**config.mk**
```make
export PLATFORM = ihp-sg13g2
export DESIGN_NAME = xsw_lut_cfg
export DESIGN_NICKNAME = d
export VERILOG_FILES = /design/src/rtl/xsw_pkg.sv /design/src/rtl/xsw_onehot_chk.sv /design/src/rtl/xsw_lut_cfg.sv
export SDC_FILE = /design/constraint.sdc
export NUM_CORES = 1
export LEC_CHECK = 0
export ABC_AREA = 1
export BUFFER_PORTS_ARGS = -buffer_cell sg13g2_buf_2
export CORE_MARGIN = 20
export CORE_UTILIZATION = 52
export DETAILED_ROUTE_END_ITERATION = 7
export PLACE_DENSITY = 0.81
export SYNTH_ARGS = -nofsm -noshare
export SYNTH_HDL_FRONTEND = slang
export SYNTH_SLANG_ARGS = --single-unit
```
**constraint.sdc**
```tcl
create_clock -name clk -period 1 [get_ports clk]
set_input_delay 0.15 -clock clk [delete_from_list [all_inputs] [get_ports clk]]
set_output_delay 0.15 -clock clk [all_outputs]
set_load 0.02 [all_outputs]
```
**src/rtl/xsw_pkg.sv**
```systemverilog
// Shared types for the crossbar LUT reconfiguration block: FSM state encoding
// and the identity-LUT helper used as the reset routing.
package xsw_pkg;

   localparam int XSW_MAX_M     = 16;
   localparam int XSW_MAX_LUT_W = XSW_MAX_M * XSW_MAX_M;

   typedef enum logic [1:0] {
      ST_IDLE   = 2'd0,
      ST_DRAIN  = 2'd1,
      ST_UPDATE = 2'd2
   } xsw_cfg_st_e;

   // Row d routes to output d; bits above m*m stay zero so callers can slice.
   function automatic logic [XSW_MAX_LUT_W-1:0] xsw_identity_lut(input int m);
      logic [XSW_MAX_LUT_W-1:0] id_lut;
      id_lut = '0;
      for (int d = 0; d < XSW_MAX_M; d++) begin
         if (d < m) begin
            id_lut = id_lut | (XSW_MAX_LUT_W'(1) << (d * m + d));
         end
      end
      return id_lut;
   endfunction

endpackage

```
**src/rtl/xsw_onehot_chk.sv**
```systemverilog
// One-hot detector for a single LUT row; true when exactly one bit is set.
module xsw_onehot_chk #(
   parameter int W = 3
) (
   input  logic [W-1:0] row,
   output logic         onehot
);

   always_comb begin
      onehot = (row != '0) && ((row & (row - W'(1))) == '0);
   end

endmodule

```
**src/rtl/xsw_lut_cfg.sv**
```systemverilog
// Safe runtime LUT swap for the crossbar: drains agents, then loads a new LUT.
// Optional drain timeout is enabled with the XSW_CFG_TIMEOUT_EN macro.
module xsw_lut_cfg
   import xsw_pkg::*;
#(
   parameter int N      = 2,
   parameter int M      = 3,
   parameter int TO_CYC = 255
) (
   input  logic           clk,
   input  logic           rstn,
   input  logic           cfg_vld,
   input  logic [M*M-1:0] cfg_lut,
   output logic           cfg_gnt,
   output logic           cfg_err,
   output logic           busy,
   input  logic [N-1:0]   vld_a,
   input  logic [N-1:0]   gnt_a,
   input  logic [N-1:0]   ocy_a,
   input  logic [N-1:0]   rel_a,
   output logic [N-1:0]   vld_sw,
   output logic [M*M-1:0] lut
);

   localparam logic [XSW_MAX_LUT_W-1:0] ID_FULL = xsw_identity_lut(M);
   localparam logic [M*M-1:0]           ID_LUT  = ID_FULL[M*M-1:0];

   if (M > XSW_MAX_M || M < 1 || TO_CYC < 1) begin : g_param_err
      $error("xsw_lut_cfg: unsupported M or TO_CYC");
   end

   xsw_cfg_st_e    st_q, st_d;
   logic [N-1:0]   lck_q, lck_d;
   logic [N-1:0]   blk_q, blk_d;
   logic [M*M-1:0] stg_q, stg_d;
   logic [M*M-1:0] lut_q, lut_d;
   logic [M-1:0]   row_ok;
   logic [N-1:0]   xfer;
   logic [N-1:0]   drain_set;
   logic           gnt_c, err_c;
   logic           to_hit;

   for (genvar d = 0; d < M; d++) begin : g_row_chk
      xsw_onehot_chk #(.W(M)) u_chk (
         .row    (cfg_lut[d*M +: M]),
         .onehot (row_ok[d])
      );
   end

   // A locked agent may only be blocked once its release beat has been accepted.
   always_comb begin
      xfer      = vld_a & gnt_a;
      lck_d     = (lck_q | (xfer & ocy_a)) & ~(xfer & rel_a);
      drain_set = (~vld_a | gnt_a) & ~lck_d;
   end

`ifdef XSW_CFG_TIMEOUT_EN
   localparam int CW = $clog2(TO_CYC + 1);
   logic [CW-1:0] cnt_q, cnt_d;

   always_comb begin
      to_hit = (st_q == ST_DRAIN) && (cnt_q == CW'(TO_CYC - 1));
      cnt_d  = '0;
      if (st_q == ST_DRAIN && st_d == ST_DRAIN) begin
         cnt_d = cnt_q + CW'(1);
      end
   end

   always_ff @(posedge clk or negedge rstn) begin
      if (!rstn) cnt_q <= '0;
      else       cnt_q <= cnt_d;
   end
`else
   always_comb begin
      to_hit = 1'b0;
   end
`endif

   always_comb begin
      st_d  = st_q;
      blk_d = blk_q;
      stg_d = stg_q;
      lut_d = lut_q;
      gnt_c = 1'b0;
      err_c = 1'b0;
      case (st_q)
         ST_IDLE: begin
            if (cfg_vld) begin
               if (&row_ok) begin
                  stg_d = cfg_lut;
                  st_d  = ST_DRAIN;
               end else begin
                  gnt_c = 1'b1;
                  err_c = 1'b1;
               end
            end
         end
         ST_DRAIN: begin
            blk_d = blk_q | drain_set;
            if (&blk_d) begin
               st_d = ST_UPDATE;
            end else if (to_hit) begin
               gnt_c = 1'b1;
               err_c = 1'b1;
               blk_d = '0;
               st_d  = ST_IDLE;
            end
         end
         ST_UPDATE: begin
            gnt_c = 1'b1;
            lut_d = stg_q;
            blk_d = '0;
            st_d  = ST_IDLE;
         end
         default: begin
            blk_d = '0;
            st_d  = ST_IDLE;
         end
      endcase
   end

   always_ff @(posedge clk or negedge rstn) begin
      if (!rstn) begin
         st_q  <= ST_IDLE;
         lck_q <= '0;
         blk_q <= '0;
         stg_q <= '0;
         lut_q <= ID_LUT;
      end else begin
         st_q  <= st_d;
         lck_q <= lck_d;
         blk_q <= blk_d;
         stg_q <= stg_d;
         lut_q <= lut_d;
      end
   end

   // Pulses are combinational, so hold them off while reset is asserted.
   always_comb begin
      cfg_gnt = gnt_c & rstn;
      cfg_err = err_c & rstn;
      busy    = (st_q != ST_IDLE);
      vld_sw  = vld_a & ~blk_q;
      lut     = lut_q;
   end

endmodule

```
# --- Yosys cells after proc, flatten, opt, wreduce, memory -nomap -nowiden ---
# Cells that the tools add are included.
classes:
  n_reduce_logical: 15
  bitwise_logic: 18
  add_sub_neg: 3
  eq_ne: 5
  mux: 9
ops:
  columns: ["operator", "n"]
  rows:
  - ["AND 2 bit", 6]
  - ["AND 3 bit", 3]
  - ["zero test 3 bit", 3]
  - ["nonzero test 3 bit", 3]
  - ["subtractor 3 x 1 -> 3 bit, second input constant", 3]
  - ["NOT 2 bit", 4]
  - ["one-hot mux 2 bit (2 select lines)", 2]
  - ["2-to-1 mux 2 bit", 3]
  - ["!= test 2 bit, second input constant", 3]
  - ["OR 2 bit", 3]
  - ["AND reduction 3 bit", 2]
  - ["AND reduction 5 bit", 1]
  - ["logical AND 1 bit", 3]
  - ["2-to-1 mux 1 bit", 3]
  - ["AND 1 bit", 2]
  - ["== test 2 x 1 -> 1 bit, second input constant", 1]
  - ["== test 2 bit, second input constant", 1]
  - ["zero test 2 bit", 1]
  - ["one-hot mux 1 bit (2 select lines)", 1]
  - ["AND reduction 2 bit", 1]
  - ["nonzero test 2 bit", 1]
word_totals:
  word_cells: 55
  output_inout_bits: 14
  register_bits: 24

# --- Logic depth before layout (Yosys ltp) ---
# Gate-level depths: netlist (run 1).
logic_depth:
  ltp_word: 10
  mapped_depth: 8

# --- Cells and area by module ---
# A second synthesis (run 1) with hierarchy kept.
hier_totals:
  cells_unflattened: 118
  area_unflattened_um2: 2052.1
by_module_without_submodules:
  columns: ["mod", "n_inst", "cells_per_inst", "area_each_um2"]
  rows:
  - ["xsw_lut_cfg", 1, 97, 1877.9]
  - ["xsw_onehot_chk", 3, 7, 58.1]

# --- Worst setup path after synthesis (run 1) ---
# OpenSTA, ideal clock, no wires.
synth_timing:
  path_type: "register -> output"
  startpoint: "reg st_q[0]"
  endpoint: "out cfg_gnt"
  path_stages_with_launch: 5
  n_path_buf: 1
  arrival_time_ns: 0.727
  slack_ns: 0.123
  path_cell_list: "dfrbpq_1 -> inv_1 -> nand2_1 -> buf_1 -> o21ai_1"
synth_via:
  elab_chain_len: 3
synth_lines:
  columns: ["item", "line_no", "rtl"]
  rows:
  - ["from (decl)", "xsw_lut_cfg.sv:32", "xsw_cfg_st_e st_q, st_d;"]
  - ["from (signal assigned)", "xsw_lut_cfg.sv:130", "st_q <= st_d;"]
  - ["== test 2 bit / zero test 2 bit (equally long branches)", "xsw_lut_cfg.sv:86", "case (st_q)"]
  - ["one-hot mux 1 bit (2 select lines) (*)", "xsw_lut_cfg.sv:86", null]
  - ["AND 1 bit (*)", "xsw_lut_cfg.sv:140", "cfg_gnt = gnt_c & rstn;"]
  - ["to (decl)", "xsw_lut_cfg.sv:14", "output logic cfg_gnt,"]
# Every way passes the cells marked *; elsewhere a longest branch is shown, timed or not.

# --- Final worst setup path (run 1) ---
layout_timing:
  startpoint: "reg st_q[1]"
  endpoint: "reg stg_q[3]"
layout_via:
  elab_chain_len: 2
layout_lines:
  columns: ["item", "line_no", "rtl"]
  rows:
  - ["zero test 2 bit", "xsw_lut_cfg.sv:86", null]
  - ["AND reduction 5 bit (no line)", null, null]
  - ["to (signal assigned)", "xsw_lut_cfg.sv:133", "stg_q <= stg_d;"]
  - ["to (decl)", "xsw_lut_cfg.sv:35", "logic [M*M-1:0] stg_q, stg_d;"]
# No other way between the ends.
# A chain may end at the register's enable or synchronous reset.

==> summary.txt, run 1 <==
Final Critical Period: 997 ps
Fin area: 2620 um2
R2R Path End: stg_q[3]$_DFFE_PN0P_
Router iterations before antenna repair: 4
Hpwl dp: 3070 um
Worst reg2reg path depth: 8
Worst-path fanout max: 8
Library cells used by synthesis: 15
# Taps: 0
Max-fanout violation count: 0
CP Class: flop to flop
HP Class: input pin to flop
Die ar.: 10500 um2
Final wirelength: 4060 um
PD cells: 1100 nW/um2
Ant diodes: 0
Worst skew pair latency: 200 ps
Worst Skew: 5.10 ps
Synth top area share: 57.8%
DRC: 0
HP Start: cfg_lut[8]
Slew HR: 90.5%
Row count: 15
Top cells by area, synth: dfrbpq_1 58%, nand2_1 13%, nand3_1 6.2%, mux2_1 5.3%, inv_1 3.2%
Number of CTS-inserted buffers: 5
Seq/Total Area, Yosys: 57.8%
CORE AREA: 3540 um2
First-pass GRT wire length: 6120 um
F_max: 1000 MHz
Post-CTS Hold Buffers: 0
Vias in the first global route: 937
Status: completed
Initial antenna violation count: 0
Mapped Avg Cell Area: 16.8 um2
Die X: 103 um
Die Span Y: 103 um
Hold_ws: 134 ps
Peak VDD IR: 0.00924 V
CP endpoint: stg_q[3]$_DFFE_PN0P_
Period utilization: 99.7%
Final ANT Viol Nets: 0
Yosys warning count: 1
Vias: 988
Placed inst area: 2400 um2
Hold Vio Cnt, Final: 0
Max-cap violations: 0
Reg-to-Reg Start: st_q[1]$_DFFE_PN0P_
Total grt overflow: 0
Share of cells above drive strength 1: 38.6%
Crit path from: st_q[1]$_DFFE_PN0P_
Synth area leader: dfrbpq_1
Place WS: 22.2 ps
Syn Nets: 141
Drt initial violations: 73
RD Place Congestion: 0.525
RSZ-0062 raised after global routing: true
Power, Total: 2.88 mW
Ports: 34
Root Driver: buf_2
Starting Density: 57.5%
# nets final: 198
Input/output buffers: 33
H-Tree Depth: 2
Clock Sinks: 24
Total GRT Usage: 5.45%
Largest net degree at the start of global routing: 9
CTS tree: built
R2R setup slack: 3 ps
Routed len/inst: 23.1 um
Synthesized flop and latch total: 24
Area of the mapped netlist: 2040 um2
CP arrival: 1090 ps
Final slew viol count: 0
Synth-to-layout area growth: 28.5%
Critical Path RT: 1090 ps
Final setup fails: 0
Worst Setup End Kind: flop
Worst-path clk slew: 70 ps
Worst Tran Pin Value: 238 ps
Leakage: 73.7 nW
Startpoint Class: flop
Clock Path Buffers: 2
Gate Count Post-Synth: 121
Via/cell ratio: 5.61
Final worst slack: 3.46 ps
Fillers: 169
Hold path cells: 3
-- what timing repair did --
action                     4_1_cts  5_1_grt
hold endpoints to repair         0        0
pin swaps                        0        3
setup buffers                    2        8
setup endpoints to repair        2        9
resized for setup                4       15
-- layout by cell type, fill, tap and decap left out, types with 2 or more instances in the layout --
cell,netlist,layout
xnor2_1,3,3
nand2_1,37,26
nand2_2,2,13
buf_8,0,3
nor2b_1,3,3
dfrbpq_1,24,23
nand2b_1,3,3
nand3_1,14,14
nor2_2,5,5
inv_1,12,11
mux2_1,6,6
o21ai_1,7,7
buf_2,0,41
nand2b_2,2,2
buf_1,1,11
-- synth_stat cells --
| master | number |
|---|---|
| o21ai_1 | 7 |
| dfrbpq_1 | 24 |
| nand3_1 | 14 |
| buf_1 | 1 |
| inv_1 | 12 |
| nand2_1 | 37 |
| mux2_1 | 6 |
| nor2b_1 | 3 |
| nor3_1 | 1 |
| xnor2_1 | 3 |
| nand2_2 | 2 |
| nor2_1 | 1 |
| nand2b_1 | 3 |
| nor2_2 | 5 |
| nand2b_2 | 2 |
-- power breakdown --
group,internal (mW),switching [mW]
registers,1.76,0.118
clock network,0.100,0.191
logic,0.341,0.373
-- worst min path at each step --
stage / to / slack, ps
2_1_floorplan: blk_q[0]$_DFFE_PN0N_ / 250
6_report: stg_q[8]$_DFFE_PN0P_ / 130
3_5_place_dp: lut[8]$_DFFE_PN1P_ / 270
4_1_cts: stg_q[8]$_DFFE_PN0P_ / 120
3_3_place_gp: lut[0]$_DFFE_PN1P_ / 270
5_1_grt: stg_q[8]$_DFFE_PN0P_ / 110
-- cells by family (layout without fill, tap and decap cells) --
family,Yosys count,count (layout),synth area share (%)
AOI/OAI and AO/OA,7,7,3.12
xor gates and xnor gates,3,3,2.14
buffers and inverters,13,68,3.57
DFF,24,24,57.8
muxes,6,6,5.35
and+or+nand+nor,68,68,28.1
-- per-stage QoR --
step,cells,setup TNS (ps),util [%]
after detailed placement,161,0,67.9
after CTS,168,0,70.1
after floorplan,121,0,-
after global placement,161,0,67.9
final,176,0,73.9
after global routing,176,-356,73.9
-- metal layers --
metal | part of all wire [%] | track usage [%] | routed length [um]
Metal5 | 0 | 0 | 0
Metal4 | 3.3 | 0 | 134
Metal3 | 40 | 8.04 | 1620
Metal2 | 57 | 14.6 | 2300
-- area by class of cell --
| type | count | area [um2] | share of cell area, % |
|---|---|---|---|
| clock buffers | 5 | 45.4 | 1.73 |
| inverters | 12 | 67.1 | 2.57 |
| multi-input cells | 84 | 835 | 31.9 |
| flip-flops and latches | 24 | 1180 | 45.0 |
| repair buffers | 51 | 492 | 18.8 |
-- critical path: stages, from the launching register on --
cell and delay (ps):
dfrbpq_2 200, nand2b_2 110, buf_2 90, buf_8 70
nor2_2 120, nand2_2 100, buf_8 110, nand2_2 40
nand2_2 50
-- sequential cells by signal, indices dropped and copies added, names as in the netlist --
| signal | flops |
|---|---|
| stg_q | 9 |
| lck_q | 2 |
| st_q | 2 |
| lut | 9 |
| blk_q | 2 |
Note: power is estimated with default switching activity, not from simulation.
==> run 2, diff against run 1 <==
--- a/config.mk
+++ b/config.mk
@@ -10,7 +10,8 @@
 export CORE_MARGIN = 20
 export CORE_UTILIZATION = 52
 export DETAILED_ROUTE_END_ITERATION = 7
-export PLACE_DENSITY = 0.81
+export PLACE_DENSITY = 0.87
+export SETUP_SLACK_MARGIN = 0.3
 export SYNTH_ARGS = -nofsm -noshare
 export SYNTH_HDL_FRONTEND = slang
 export SYNTH_SLANG_ARGS = --single-unit
==> summary.txt, run 2 (synthesis gave the netlist of run 1 again) <==
Slew HR: 91.1% (was 90.5%)
Ports: 34 (unchanged)
Synth-to-layout area growth: 31.6% (was 28.5%)
# nets final: 202 (was 198)
Slowest cell on the critical path: dfrbpq_1 (was dfrbpq_2)
Die Span Y: 103 um (unchanged)
Vias in the first global route: 1015 (was 937)
CP Cell Sequence: nand2b_2, nor3_2, o21ai_1, buf_1, inv_2, buf_8 (was nand2b_2, buf_2, buf_8, nor2_2, nand2_2, buf_8, nand2_2, nand2_2)
Worst Path Buf+Inv: 3 (unchanged)
Placed inst area: 2420 um2 (was 2400 um2)
DRC: 0 (unchanged)
CP arrival: 850 ps (was 1090 ps)
Router iterations before antenna repair: 4 (unchanged)
Input/output buffers: 33 (unchanged)
Post-CTS Hold Buffers: 0 (unchanged)
Max-cap violations: 0 (unchanged)
Final slew viol count: 0 (unchanged)
Total grt overflow: 0 (unchanged)
Critical path's largest stage delay: 190 ps (was 200 ps)
# Taps: 0 (unchanged)
Top cell family by delay on the critical path: flip-flops (was simple AND/OR/NAND/NOR gates)
Share of cells above drive strength 1: 35.0% (was 38.6%)
Ant diodes: 0 (unchanged)
Worst Skew: 7.88 ps (was 5.10 ps)
CP Class: flop to output port (was flop to flop)
Sw Share: 24.3% (was 23.7%)
Hpwl dp: 2990 um (was 3070 um)
P_int: 2.27 mW (was 2.20 mW)
Final Critical Period: 1000 ps (was 997 ps)
Vias: 1040 (was 988)
Clock Path Buffers: 2 (unchanged)
Leakage: 71.6 nW (was 73.7 nW)
PD cells: 1120 nW/um2 (was 1100 nW/um2)
H-Tree Depth: 2 (unchanged)
Initial antenna violation count: 0 (unchanged)
Gate power share: 27.6% (was 24.8%)
Final ANT Viol Nets: 0 (unchanged)
Reg power frac: 62.6% (was 65.1%)
Period utilization: 100% (was 99.7%)
Worst Setup End Kind: output port (was flop)
Die ar.: 10500 um2 (unchanged)
Switch Pwr: 0.728 mW (was 0.681 mW)
Status: finished, violations left (was completed)
Largest net degree at the start of global routing: 9 (unchanged)
Clock group share of total power: 9.8% (was 10.1%)
RSZ-0062 raised after global routing: true (unchanged)
Failing checks: setup timing
Startpoint Class: flop (unchanged)
First-pass GRT wire length: 6620 um (was 6120 um)
Critical Path RT: 850 ps (was 1090 ps)
Fin area: 2680 um2 (was 2620 um2)
Final setup fails: 1 (was 0)
Worst Tran Pin Value: 224 ps (was 238 ps)
Hold Vio Cnt, Final: 0 (unchanged)
Post-layout util: 75.7% (was 73.9%)
F_max: 997 MHz (was 1000 MHz)
Peak VDD IR: 0.0147 V (was 0.00924 V)
Commonest non-fill, non-tap cell in the layout: buf_2 (unchanged)
Max-fanout violation count: 0 (unchanged)
Hold_ws: 144 ps (was 134 ps)
HP Class: input pin to flop (unchanged)
Routed len/inst: 24.2 um (was 23.1 um)
CORE AREA: 3540 um2 (unchanged)
Worst skew pair latency: 200 ps (about the same)
Number of CTS-inserted buffers: 5 (unchanged)
Die X: 103 um (unchanged)
Drt initial violations: 75 (was 73)
Final worst slack: -3.09 ps (was 3.46 ps)
Leading cell types in the layout, fill and taps excluded: 37 x buf_2, 35 x nand2_1, 23 x dfrbpq_1, 15 x buf_1, 14 x nand3_1 (was 41 x buf_2, 26 x nand2_1, 23 x dfrbpq_1, 14 x nand3_1, 13 x nand2_2)
Worst-path fanout max: 2 (was 8)
Final wirelength: 4360 um (was 4060 um)
CTS tree: built (unchanged)
Clock Sinks: 24 (unchanged)
Total GRT Usage: 5.79% (was 5.45%)
Worst-path clk slew: 70 ps (about the same)
Root Driver: buf_2 (unchanged)
Row count: 15 (unchanged)
Via/cell ratio: 5.78 (was 5.61)
RD Place Congestion: 0.535 (was 0.525)
Starting Density: 57.5% (unchanged)
-- run 2: final timing paths --
check	startpoint	to	slack (ps)	depth (start not counted)
max	st_q[1]$_DFFE_PN0P_	cfg_err	-3	6
min	cfg_lut[4]	stg_q[4]$_DFFE_PN0P_	140	3
max reg2reg	st_q[1]$_DFFE_PN0P_	stg_q[5]$_DFFE_PN0P_	20	8
min reg2reg	stg_q[8]$_DFFE_PN0P_	lut[8]$_DFFE_PN1P_	300	1
max in group asynchronous	rstn	stg_q[4]$_DFFE_PN0P_	390	3
min in group asynchronous	rstn	lut[7]$_DFFE_PN0P_	320	2
-- run 2: power groups by stage --
stage	Sequential (mW)	Combinational [mW]	Clock [mW]
5_1_grt	1.90	0.904	0.330
6_report	1.88	0.828	0.293
2_1_floorplan	1.92	0.329	0
3_3_place_gp	1.88	0.626	0
3_5_place_dp	1.89	0.647	0
4_1_cts	1.87	0.706	0.284
-- run 2: layout make-up --
class	instances	area [um2]
Multi-Input combinational cell	84	806
Fill cell	161	858
Inverter	12	72.6
Clock buffer	5	45.4
Sequential cell	24	1180
Timing Repair Buffer	55	579
-- run 2: what timing repair did --
| item | 4_1_cts | 5_1_grt |
|---|---|---|
| pin swaps | 1 | 2 |
| gates resized for setup | 13 | 9 |
| setup endpoints to repair | 24 | 30 |
| setup buffers | 6 | 5 |
-- run 2: stage by stage --
step	setup WS, ps	power [mW]	cells	setup TNS [ps]
5_1_grt	-74.3	3.13	180	-230
3_5_place_dp	-10.5	2.54	164	-29.1
4_1_cts	16.0	2.86	175	0
2_1_floorplan	139	2.25	121	0
3_3_place_gp	34.2	2.51	164	0
6_report	-3.09	3.00	180	-3.09
-- run 2: layer usage --
layer	vias to the layer above	global-route usage (%)	wire length (um)
Metal5	-	0	0
Metal4	0	0	118
Metal3	23	8.07	1730
Metal2	493	16.1	2510
Metal1	524	-	-
-- run 2: tightest hold or removal path, delay by kind of cell --
| family | cells | cell delay, ps |
|---|---|---|
| buffers and inverters | 1 | 70 |
| AND/OR/NAND/NOR | 2 | 80 |
